$ cat src/rtl/lsu_pkg.sv
// Shared encodings for the load/store unit: access sizes, FSM states and
// the alignment rule used to flag bad requests.
package lsu_pkg;

    typedef enum logic [1:0] {
        SZ_B = 2'b00,
        SZ_H = 2'b01,
        SZ_W = 2'b10,
        SZ_X = 2'b11
    } size_t;

    typedef enum logic [1:0] {
        IDLE   = 2'b00,
        ACCESS = 2'b01,
        WRITE  = 2'b10,
        RESP   = 2'b11
    } state_t;

    // Illegal size, or an address that is not naturally aligned for its size.
    function automatic logic access_error(input size_t size, input logic [1:0] offset);
        case (size)
            SZ_B:    access_error = 1'b0;
            SZ_H:    access_error = offset[0];
            SZ_W:    access_error = (offset != 2'b00);
            default: access_error = 1'b1;
        endcase
    endfunction

endpackage

$ cat src/rtl/lsu_align.sv
// Little-endian byte-lane steering: extracts/extends load data from a memory
// word and merges sub-word store data into a memory word.
module lsu_align
    import lsu_pkg::*;
(
    input  logic [31:0] rdata,
    input  logic [1:0]  offset,
    input  size_t       size,
    input  logic        is_unsigned,
    input  logic [31:0] wdata,
    output logic [31:0] load_data,
    output logic [31:0] merged
);

    logic [4:0]  shamt;
    logic [31:0] shifted;

    assign shamt   = {offset, 3'b000};
    assign shifted = rdata >> shamt;

    // NOTE: every output of a combinational block gets a default first, so no
    // path through the case statements can leave it unassigned and infer a latch.
    always_comb begin
        load_data = rdata;
        case (size)
            SZ_B: load_data = is_unsigned ? {24'h0, shifted[7:0]}
                                          : {{24{shifted[7]}}, shifted[7:0]};
            SZ_H: load_data = is_unsigned ? {16'h0, shifted[15:0]}
                                          : {{16{shifted[15]}}, shifted[15:0]};
            default: load_data = rdata;
        endcase
    end

    always_comb begin
        merged = rdata;
        case (size)
            SZ_B:    merged[shamt +: 8]  = wdata[7:0];
            SZ_H:    merged[shamt +: 16] = wdata[15:0];
            default: merged = wdata;
        endcase
    end

endmodule

$ cat src/rtl/lsu.sv
// Single-outstanding load/store unit: accepts one core request, performs a
// word access or a read-modify-write for sub-word stores, then holds the response.
module lsu
    import lsu_pkg::*;
(
    input  logic        clk,
    input  logic        rst,
    input  logic        req_valid,
    output logic        req_ready,
    input  logic        req_we,
    input  logic [1:0]  req_size,
    input  logic        req_unsigned,
    input  logic [31:0] req_addr,
    input  logic [31:0] req_wdata,
    output logic        rsp_valid,
    input  logic        rsp_ready,
    output logic [31:0] rsp_rdata,
    output logic        rsp_err,
    output logic        mem_wen,
    output logic [31:0] mem_addr,
    output logic [31:0] mem_wdata,
    input  logic [31:0] mem_rdata
);

    state_t      state, state_next;
    logic        we_q;
    size_t       size_q;
    logic        unsigned_q;
    logic [31:0] addr_q;
    logic [31:0] wdata_q;
    logic [31:0] merged_q;
    logic [31:0] load_data;
    logic [31:0] merged;
    logic        err;

    assign err = access_error(size_q, addr_q[1:0]);

    lsu_align u_align (
        .rdata       (mem_rdata),
        .offset      (addr_q[1:0]),
        .size        (size_q),
        .is_unsigned (unsigned_q),
        .wdata       (wdata_q),
        .load_data   (load_data),
        .merged      (merged)
    );

    // NOTE: sequential state uses non-blocking assignments so every register
    // samples its inputs from before the edge, independent of statement order.
    always_ff @(posedge clk) begin
        if (rst) state <= IDLE;
        else     state <= state_next;
    end

    always_comb begin
        state_next = state;
        case (state)
            IDLE:    if (req_valid) state_next = ACCESS;
            ACCESS:  state_next = (err || !we_q || size_q == SZ_W) ? RESP : WRITE;
            WRITE:   state_next = RESP;
            RESP:    if (rsp_ready) state_next = IDLE;
            default: state_next = IDLE;
        endcase
    end

    // Outputs are gated by rst so a reset mid-transaction never strobes memory.
    always_comb begin
        req_ready = 1'b0;
        rsp_valid = 1'b0;
        mem_wen   = 1'b0;
        mem_addr  = 32'h0;
        mem_wdata = 32'h0;
        if (!rst) begin
            case (state)
                IDLE:   req_ready = 1'b1;
                ACCESS: begin
                    mem_addr = {addr_q[31:2], 2'b00};
                    if (we_q && !err && size_q == SZ_W) begin
                        mem_wen   = 1'b1;
                        mem_wdata = wdata_q;
                    end
                end
                WRITE: begin
                    mem_addr  = {addr_q[31:2], 2'b00};
                    mem_wen   = 1'b1;
                    mem_wdata = merged_q;
                end
                RESP:    rsp_valid = 1'b1;
                default: ;
            endcase
        end
    end

    always_ff @(posedge clk) begin
        if (rst) begin
            we_q       <= 1'b0;
            size_q     <= SZ_B;
            unsigned_q <= 1'b0;
            addr_q     <= 32'h0;
            wdata_q    <= 32'h0;
            merged_q   <= 32'h0;
            rsp_rdata  <= 32'h0;
            rsp_err    <= 1'b0;
        end else begin
            case (state)
                IDLE: if (req_valid) begin
                    we_q       <= req_we;
                    size_q     <= size_t'(req_size);
                    unsigned_q <= req_unsigned;
                    addr_q     <= req_addr;
                    wdata_q    <= req_wdata;
                end
                ACCESS: begin
                    rsp_err   <= err;
                    rsp_rdata <= (err || we_q) ? 32'h0 : load_data;
                    if (!err && we_q && size_q != SZ_W) merged_q <= merged;
                end
                default: ;
            endcase
        end
    end

endmodule
$ cat config.mk
export PLATFORM = ihp-sg13g2
export DESIGN_NAME = lsu
export DESIGN_NICKNAME = d
export VERILOG_FILES = /design/src/rtl/lsu_pkg.sv /design/src/rtl/lsu_align.sv /design/src/rtl/lsu.sv
export SDC_FILE = /design/constraint.sdc
export NUM_CORES = 1
export LEC_CHECK = 0
export BUFFER_PORTS_ARGS = -buffer_cell sg13g2_buf_1
export CORE_MARGIN = 22
export CORE_UTILIZATION = 50
export CTS_CLUSTER_SIZE = 8
export DETAILED_ROUTE_END_ITERATION = 7
export PLACE_DENSITY = 0.75
export SLEW_MARGIN = 10
export SYNTH_ARGS = -nofsm -noshare
export SYNTH_HDL_FRONTEND = slang
export SYNTH_SLANG_ARGS = --single-unit
$ cat constraint.sdc
create_clock -name clk -period 2 [get_ports clk]
set_input_delay 0.5 -clock clk [delete_from_list [all_inputs] [get_ports clk]]
set_output_delay 0.5 -clock clk [all_outputs]
set_load 0.02 [all_outputs]
==> results of run 1 <==
-- worst register-to-register path, stage delays in order, from the launching register on --
cell,delay [ns]
dfrbpq_1,0.24
buf_1,0.20
buf_1,0.23
buf_1,0.20
nor2_1,0.08
a22oi_1,0.12
a21o_1,0.19
buf_1,0.19
a221oi_1,0.11
-- power groups by stage --
stage	Clock (mW)	Combinational [mW]	Sequential, mW
after global routing	3.55	0.897	3.97
after floorplan	0	0.554	3.97
after CTS	3.41	0.801	3.95
after detailed placement	0	0.789	3.98
final	3.38	0.815	3.95
after global placement	0	0.775	3.98
-- what timing repair did --
action	in CTS	in global routing
setup endpoints to repair	60	59
cloned	0	0
setup buffers	2	1
resized for setup	16	17
pin swaps	0	2
-- logic make-up (layout without fill, tap and decap cells) --
logic type | count (synthesis) | count (layout)
buf+inv | 125 | 411
other cells | 2 | 137
mux | 68 | 68
flops | 135 | 135
compound gates | 230 | 230
simple gates | 386 | 386
-- synth_stat cells (all sizes together) (2+ instances only) --
library cell	count
nand4	2
nor2b	13
nor2	76
nor4	8
a22oi	58
or2	3
nand2	171
dfrbpq	135
and4	2
nand2b	12
o21ai	20
a221oi	55
mux2	67
a21o	10
and2	39
nand3	10
inv	15
and3	15
a21oi	87
or3	7
nor3	27
buf	110
-- routing by layer --
metal | share of wire | vias up | global-route usage
Metal1 | - | 4135 | -
Metal2 | 0.50 | 3718 | 0.262
Metal3 | 0.45 | 230 | 0.173
Metal4 | 0.043 | 4 | 0.00234
Metal5 | 0.0014 | - | 0
-- layout make-up --
class	instances	area [µm²]	share of cell area
clock inverters	7	38.1	0.00202
multi-input cells	684	7050	0.374
tie cells	137	994	0.0528
clock buffers	49	1500	0.0798
inverters	15	85.3	0.00453
flip-flops and latches	135	6620	0.351
repair buffers	340	2550	0.135
-- flip-flops by register name, indices dropped and copies added (netlist names) --
signal	cells
addr_q	32
state	2
rsp_err	1
wdata_q	32
size_q	2
we_q	1
unsigned_q	1
merged_q	32
rsp_rdata	32
-- through the flow --
stage | hold slack (ns) | power, mW | utilization | setup TNS (ns) | instances
final | 0.295 | 8.15 | 0.645 | 0 | 1367
after detailed placement | 0.289 | 4.77 | 0.588 | 0 | 1308
after global routing | 0.274 | 8.42 | 0.645 | -0.00879 | 1367
after global placement | 0.284 | 4.75 | 0.588 | 0 | 1308
after floorplan | 0.277 | 4.52 | - | 0 | 1081
after CTS | 0.273 | 8.16 | 0.642 | 0 | 1366
-- path summary, 6_finish.rpt --
check / endpoint
max: mem_wdata[6]
min: addr_q[19]$_SDFFE_PP0P_
max reg2reg: rsp_rdata[23]$_SDFFE_PP0P_
min reg2reg: addr_q[19]$_SDFFE_PP0P_
==> flow_metrics.env, run 1 <==
export IMPL_cts_root_buf="buf_8"
export IMPL_die_x_um=216
export IMPL_yosysSeqAreaShare=0.445
export IMPL_grtUsageTotal=0.107
export IMPL_period_needed_ns=1.90
export IMPL_hold_depth=2
export IMPL_reg2regPathDepth=8
export IMPL_min_from="addr_q[19]$_SDFFE_PP0P_"
export IMPL_fmax_ghz=0.527
export IMPL_crit_fanout=8
export IMPL_core_um2=29200
export IMPL_pwr_share_clk=0.415
export IMPL_yosys_top_cells_area="dfrbpq_1, nand2_1, mux2_1"
export IMPL_dp_slack_ns=0.260
export IMPL_setup_worst_path_start="state[1]$_SDFFE_PP0P_"
export IMPL_drv_slew=0
export IMPL_metal2Wirelength_um=19100
export IMPL_cts_tree="done"
export IMPL_antenna_found_initial=0
export IMPL_initial_core_util=0.508
export IMPL_syn_area_um2=14900
export IMPL_wl_metal4_um=1630
export IMPL_finalHoldViolCount=0
export IMPL_rows=45
export IMPL_io_buffers=201
export IMPL_tapCellCount=0
export IMPL_viasPerCell=5.92
export IMPL_final_cell_mix="buf_1, nand2_1, tiehi"
export IMPL_cp_required_ns=1.50
export IMPL_drc_errors=0
export IMPL_p_switching_mw=1.60
export IMPL_synth_xor_xnor_area_share=0
export IMPL_holdBufCountCts=0
export IMPL_postRouteAntennaNets=0
export IMPL_worstSetupPathType="reg2out"
export IMPL_clock_skew_ns=0.00646
export IMPL_drive_gt1_frac=0.0651
export IMPL_die_h_um=216
export IMPL_ys_flop_type="dfrbpq_1"
export IMPL_violations="max-fanout violations"
export IMPL_worstSkewPairLatency_ns=0.37
export IMPL_ys_types=34
export IMPL_tightest_slew_ns=0.465
export IMPL_gr_total_overflow=0
export IMPL_grt_pass1_wl_um=57700
export IMPL_synth_seq_cells=135
export IMPL_synth_comb_area_leader="simple AND/OR/NAND/NOR gates"
export IMPL_h_tree_depth=5
export IMPL_power_frac_comb=0.100
export IMPL_antennaDiodeCount=0
export IMPL_syn_avg_cell_area_um2=15.7
export IMPL_synth_compound_area_frac=0.170
export IMPL_status="finished, violations left"
export IMPL_crit_path_max_incr_delay_ns=0.21
export IMPL_clk_pin_slew_worst_paths_ns=0.03
export IMPL_setup_violations=0
export IMPL_dpl_instance_area_um2=17200
export IMPL_wl_per_cell_um=27.7
export IMPL_hpwl_um=30400
export IMPL_power_density_nw_per_um2=433
export IMPL_initialDrtViolationCount=532
export IMPL_finalWirelength_um=37900
export IMPL_nets=1466
export IMPL_p_sw_frac=0.196
export IMPL_yosys_area_share_simple=0.219
export IMPL_min_path_type="reg2reg"
export IMPL_r2r_start="addr_q[0]$_SDFFE_PP0P_"
export IMPL_relSlewSlack=0.814
export IMPL_dr_total_vias=8087
export IMPL_ir_drop_mv=7.03
export IMPL_first_pass_iters=5
export IMPL_drv_cap=0
export IMPL_cts_buffers=49
export IMPL_die_area_um2=46800
export IMPL_cts_num_sinks=135
export IMPL_yosysWarningCount=1
export IMPL_startpoint_type="flop"
export IMPL_routed_wl_metal3_um=17200
export IMPL_muxShareOfSynthArea=0.0844
export IMPL_cellLeakagePower_nw=746
export IMPL_yosys_area_top_type="dfrbpq_1"
export IMPL_fin_ws_ns=0.101
export IMPL_worst_ep_arrival_time_ns=1.40
export IMPL_path_cells="nand3b_1 -> nor4_2 -> buf_8 -> buf_4 -> a22oi_1 -> nor2_1 -> buf_1"
export IMPL_crit_family="simple AND/OR/NAND/NOR gates"
export IMPL_ff2ff_setup_slack_ns=0.30
export IMPL_place_congestion=0.582
export IMPL_design_area_um2=18800
export IMPL_end_kind="primary output"
export IMPL_worst_path_buf_inv=3
export IMPL_first_global_vias=8166
export IMPL_synth_top_cell_area_share=0.445
export IMPL_fillers=1544
export IMPL_period_share=0.949
export IMPL_area_delta_synth_final_pct=26.8
export IMPL_internal_power_mw=6.55
export IMPL_grt_max_degree=17
export IMPL_synthCells=946
export IMPL_crit_slowest_cell="dfrbpq_1"
export IMPL_cp_num_cells=7
export IMPL_seq_power_share=0.485
export IMPL_io_pins=204
export IMPL_cts_buffer_depth=3
export IMPL_drv_fanout=1
export IMPL_final_common_cell="buf_1"
No activity file was read; power rests on OpenSTA's default activity.
==> run 2: changes to the inputs <==
--- a/config.mk
+++ b/config.mk
@@ -5,12 +5,12 @@
 export SDC_FILE = /design/constraint.sdc
 export NUM_CORES = 1
 export LEC_CHECK = 0
-export BUFFER_PORTS_ARGS = -buffer_cell sg13g2_buf_1
+export BUFFER_PORTS_ARGS = -buffer_cell sg13g2_buf_2
 export CORE_MARGIN = 22
 export CORE_UTILIZATION = 50
-export CTS_CLUSTER_SIZE = 8
 export DETAILED_ROUTE_END_ITERATION = 7
 export PLACE_DENSITY = 0.75
+export SETUP_SLACK_MARGIN = 0.2
 export SLEW_MARGIN = 10
 export SYNTH_ARGS = -nofsm -noshare
 export SYNTH_HDL_FRONTEND = slang
==> run 2 against run 1 <==
  * The flow still finishes with violations (max-fanout violations)
  * Design area rose by 4.8%
  * Register-to-register slack improved by 0.03 ns
  * Worst setup slack improved by 0.028 ns
  * Largest power group unchanged
  * Clock power barely moved
==> flow_metrics.env, run 2 (synthesis gave the netlist of run 1 again) <==
export IMPL_setup_violations=0
export IMPL_drv_slew=0
export IMPL_drc_errors=0
export IMPL_finalHoldViolCount=0
export IMPL_tightest_slew_ns=0.448
export IMPL_clk_pin_slew_worst_paths_ns=0.02
export IMPL_cellLeakagePower_nw=728
export IMPL_grt_max_degree=17
export IMPL_core_um2=29200
export IMPL_grt_pass1_wl_um=57800
export IMPL_antenna_found_initial=0
export IMPL_worst_hold_slack_ns=0.294
export IMPL_rsz0062_at_grt="true"
export IMPL_worst_ep_arrival_time_ns=1.37
export IMPL_finalWirelength_um=38500
export IMPL_violations="max-fanout violations"
export IMPL_startpoint_type="flop"
export IMPL_viasPerCell=5.94
export IMPL_h_tree_depth=5
export IMPL_power_density_nw_per_um2=420
export IMPL_nets=1469
export IMPL_period_needed_ns=1.87
export IMPL_clock_skew_ns=0.00864
export IMPL_io_pins=204
export IMPL_internal_power_mw=6.65
export IMPL_ir_drop_mv=11.2
export IMPL_first_global_vias=8137
export IMPL_crit_path_max_incr_delay_ns=0.19
export IMPL_endpoint="mem_wdata[12]"
export IMPL_io_buffers=201
export IMPL_rr_endpoint="rsp_rdata[11]$_SDFFE_PP0P_"
export IMPL_path_cells="or2_1 -> nor4_2 -> buf_8 -> buf_4 -> a22oi_1 -> nor2_1 -> buf_2"
export IMPL_final_common_cell="buf_2"
export IMPL_reg2regPathDepth=9
export IMPL_final_cell_mix="buf_2, nand2_1, tiehi"
export IMPL_cp_required_ns=1.50
export IMPL_wl_per_cell_um=28.1
export IMPL_crit_fanout=8
export IMPL_initialDrtViolationCount=499
export IMPL_setup_worst_path_start="addr_q[0]$_SDFFE_PP0P_"
export IMPL_drv_cap=0
export IMPL_relSlewSlack=0.821
export IMPL_min_path_type="reg2reg"
export IMPL_area_delta_synth_final_pct=32.9
export IMPL_period_share=0.936
export IMPL_holdBufCountCts=0
export IMPL_cts_num_sinks=135
export IMPL_fmax_ghz=0.534
export IMPL_postRouteAntennaNets=0
export IMPL_first_pass_iters=5
export IMPL_dr_total_vias=8132
export IMPL_status="finished, violations left"
export IMPL_die_area_um2=46800
export IMPL_p_switching_mw=1.64
export IMPL_dp_cells=1305
export IMPL_initial_core_util=0.508
export IMPL_cts_root_buf="buf_8"
export IMPL_cts_buffers=49
export IMPL_pwr_share_clk=0.411
export IMPL_cts_buffer_depth=3
export IMPL_ff2ff_setup_slack_ns=0.33
export IMPL_cts_tree="done"
export IMPL_antennaDiodeCount=0
export IMPL_grtUsageTotal=0.107
export IMPL_die_x_um=216
export IMPL_crit_slowest_cell="dfrbpq_2"
export IMPL_p_sw_frac=0.198
export IMPL_r2r_start="addr_q[1]$_SDFFE_PP0P_"
export IMPL_rows=45
export IMPL_place_congestion=0.584
export IMPL_tapCellCount=0
export IMPL_worstSetupPathType="reg2out"
export IMPL_seq_power_share=0.477
export IMPL_final_cells=1370
export IMPL_worstSkewPairLatency_ns=0.37
export IMPL_hpwl_um=30300
export IMPL_die_h_um=216
export IMPL_end_kind="primary output"
export IMPL_setup_tns_ns=0
export IMPL_power_frac_comb=0.112
export IMPL_drive_gt1_frac=0.221
export IMPL_gr_total_overflow=0
export IMPL_drv_fanout=1
[run 2: critical path, delay by kind of cell (launching register included)]
family                 cells  cell delay [ns]
buffers and inverters      3             0.37
flip-flops                 1             0.19
AND/OR/NAND/NOR            3             0.37
AO/OA/AOI/OAI              1             0.07
[run 2: worst min-delay path by stage]
stage | depth (start not counted) | endpoint | slack, ns | from
after global routing | 3 | wdata_q[9]$_SDFFE_PP0P_ | 0.27 | req_wdata[9]
after global placement | 2 | addr_q[22]$_SDFFE_PP0P_ | 0.28 | addr_q[22]$_SDFFE_PP0P_
after CTS | 3 | addr_q[20]$_SDFFE_PP0P_ | 0.27 | req_addr[20]
after floorplan | 2 | addr_q[10]$_SDFFE_PP0P_ | 0.28 | addr_q[10]$_SDFFE_PP0P_
after detailed placement | 2 | addr_q[23]$_SDFFE_PP0P_ | 0.29 | addr_q[23]$_SDFFE_PP0P_
final | 2 | addr_q[23]$_SDFFE_PP0P_ | 0.29 | addr_q[23]$_SDFFE_PP0P_
[run 2: cell type report]
cell class                      count  area, µm²
Fill cell                        1460       9490
Multi-Input combinational cell    684       7070
Sequential cell                   135       6620
Timing Repair Buffer              343       3420
Clock buffer                       49       1500
Tie cell                          137        994
Inverter                           15       87.1
Clock inverter                      7       38.1
[run 2: through the flow]
step / setup WS (ns) / power (mW) / utilization / cell area, µm²
2_1_floorplan: 0.369 / 4.52 / - / 15800
3_3_place_gp: 0.231 / 4.80 / 0.601 / 17600
3_5_place_dp: 0.209 / 4.81 / 0.601 / 17600
4_1_cts: 0.125 / 8.26 / 0.668 / 19500
5_1_grt: 0.0379 / 8.53 / 0.675 / 19700
6_report: 0.129 / 8.28 / 0.675 / 19700
[run 2: repair_timing]
item	in CTS	in global routing
gates resized for setup	47	21
endpoints found under the setup margin	63	64
pin swaps	11	6
setup buffers	9	0
gates cloned	0	0
[run 2: power groups by stage]
stage                     Combinational, mW  Clock [mW]  Sequential (mW)
after floorplan                       0.554           0             3.97
after global placement                0.823           0             3.97
after detailed placement              0.836           0             3.98
after CTS                             0.891        3.42             3.95
after global routing                   1.00        3.56             3.96
final                                 0.927        3.41             3.95
[run 2: routing by layer]
| layer | vias to the layer above | part of all wire | wire length, µm | track usage |
|---|---|---|---|---|
| Metal1 | 4139 | - | - | - |
| Metal5 | - | 0.00049 | 19 | 0 |
| Metal4 | 4 | 0.040 | 1530 | 0.00131 |
| Metal3 | 264 | 0.46 | 17500 | 0.172 |
| Metal2 | 3725 | 0.50 | 19400 | 0.265 |
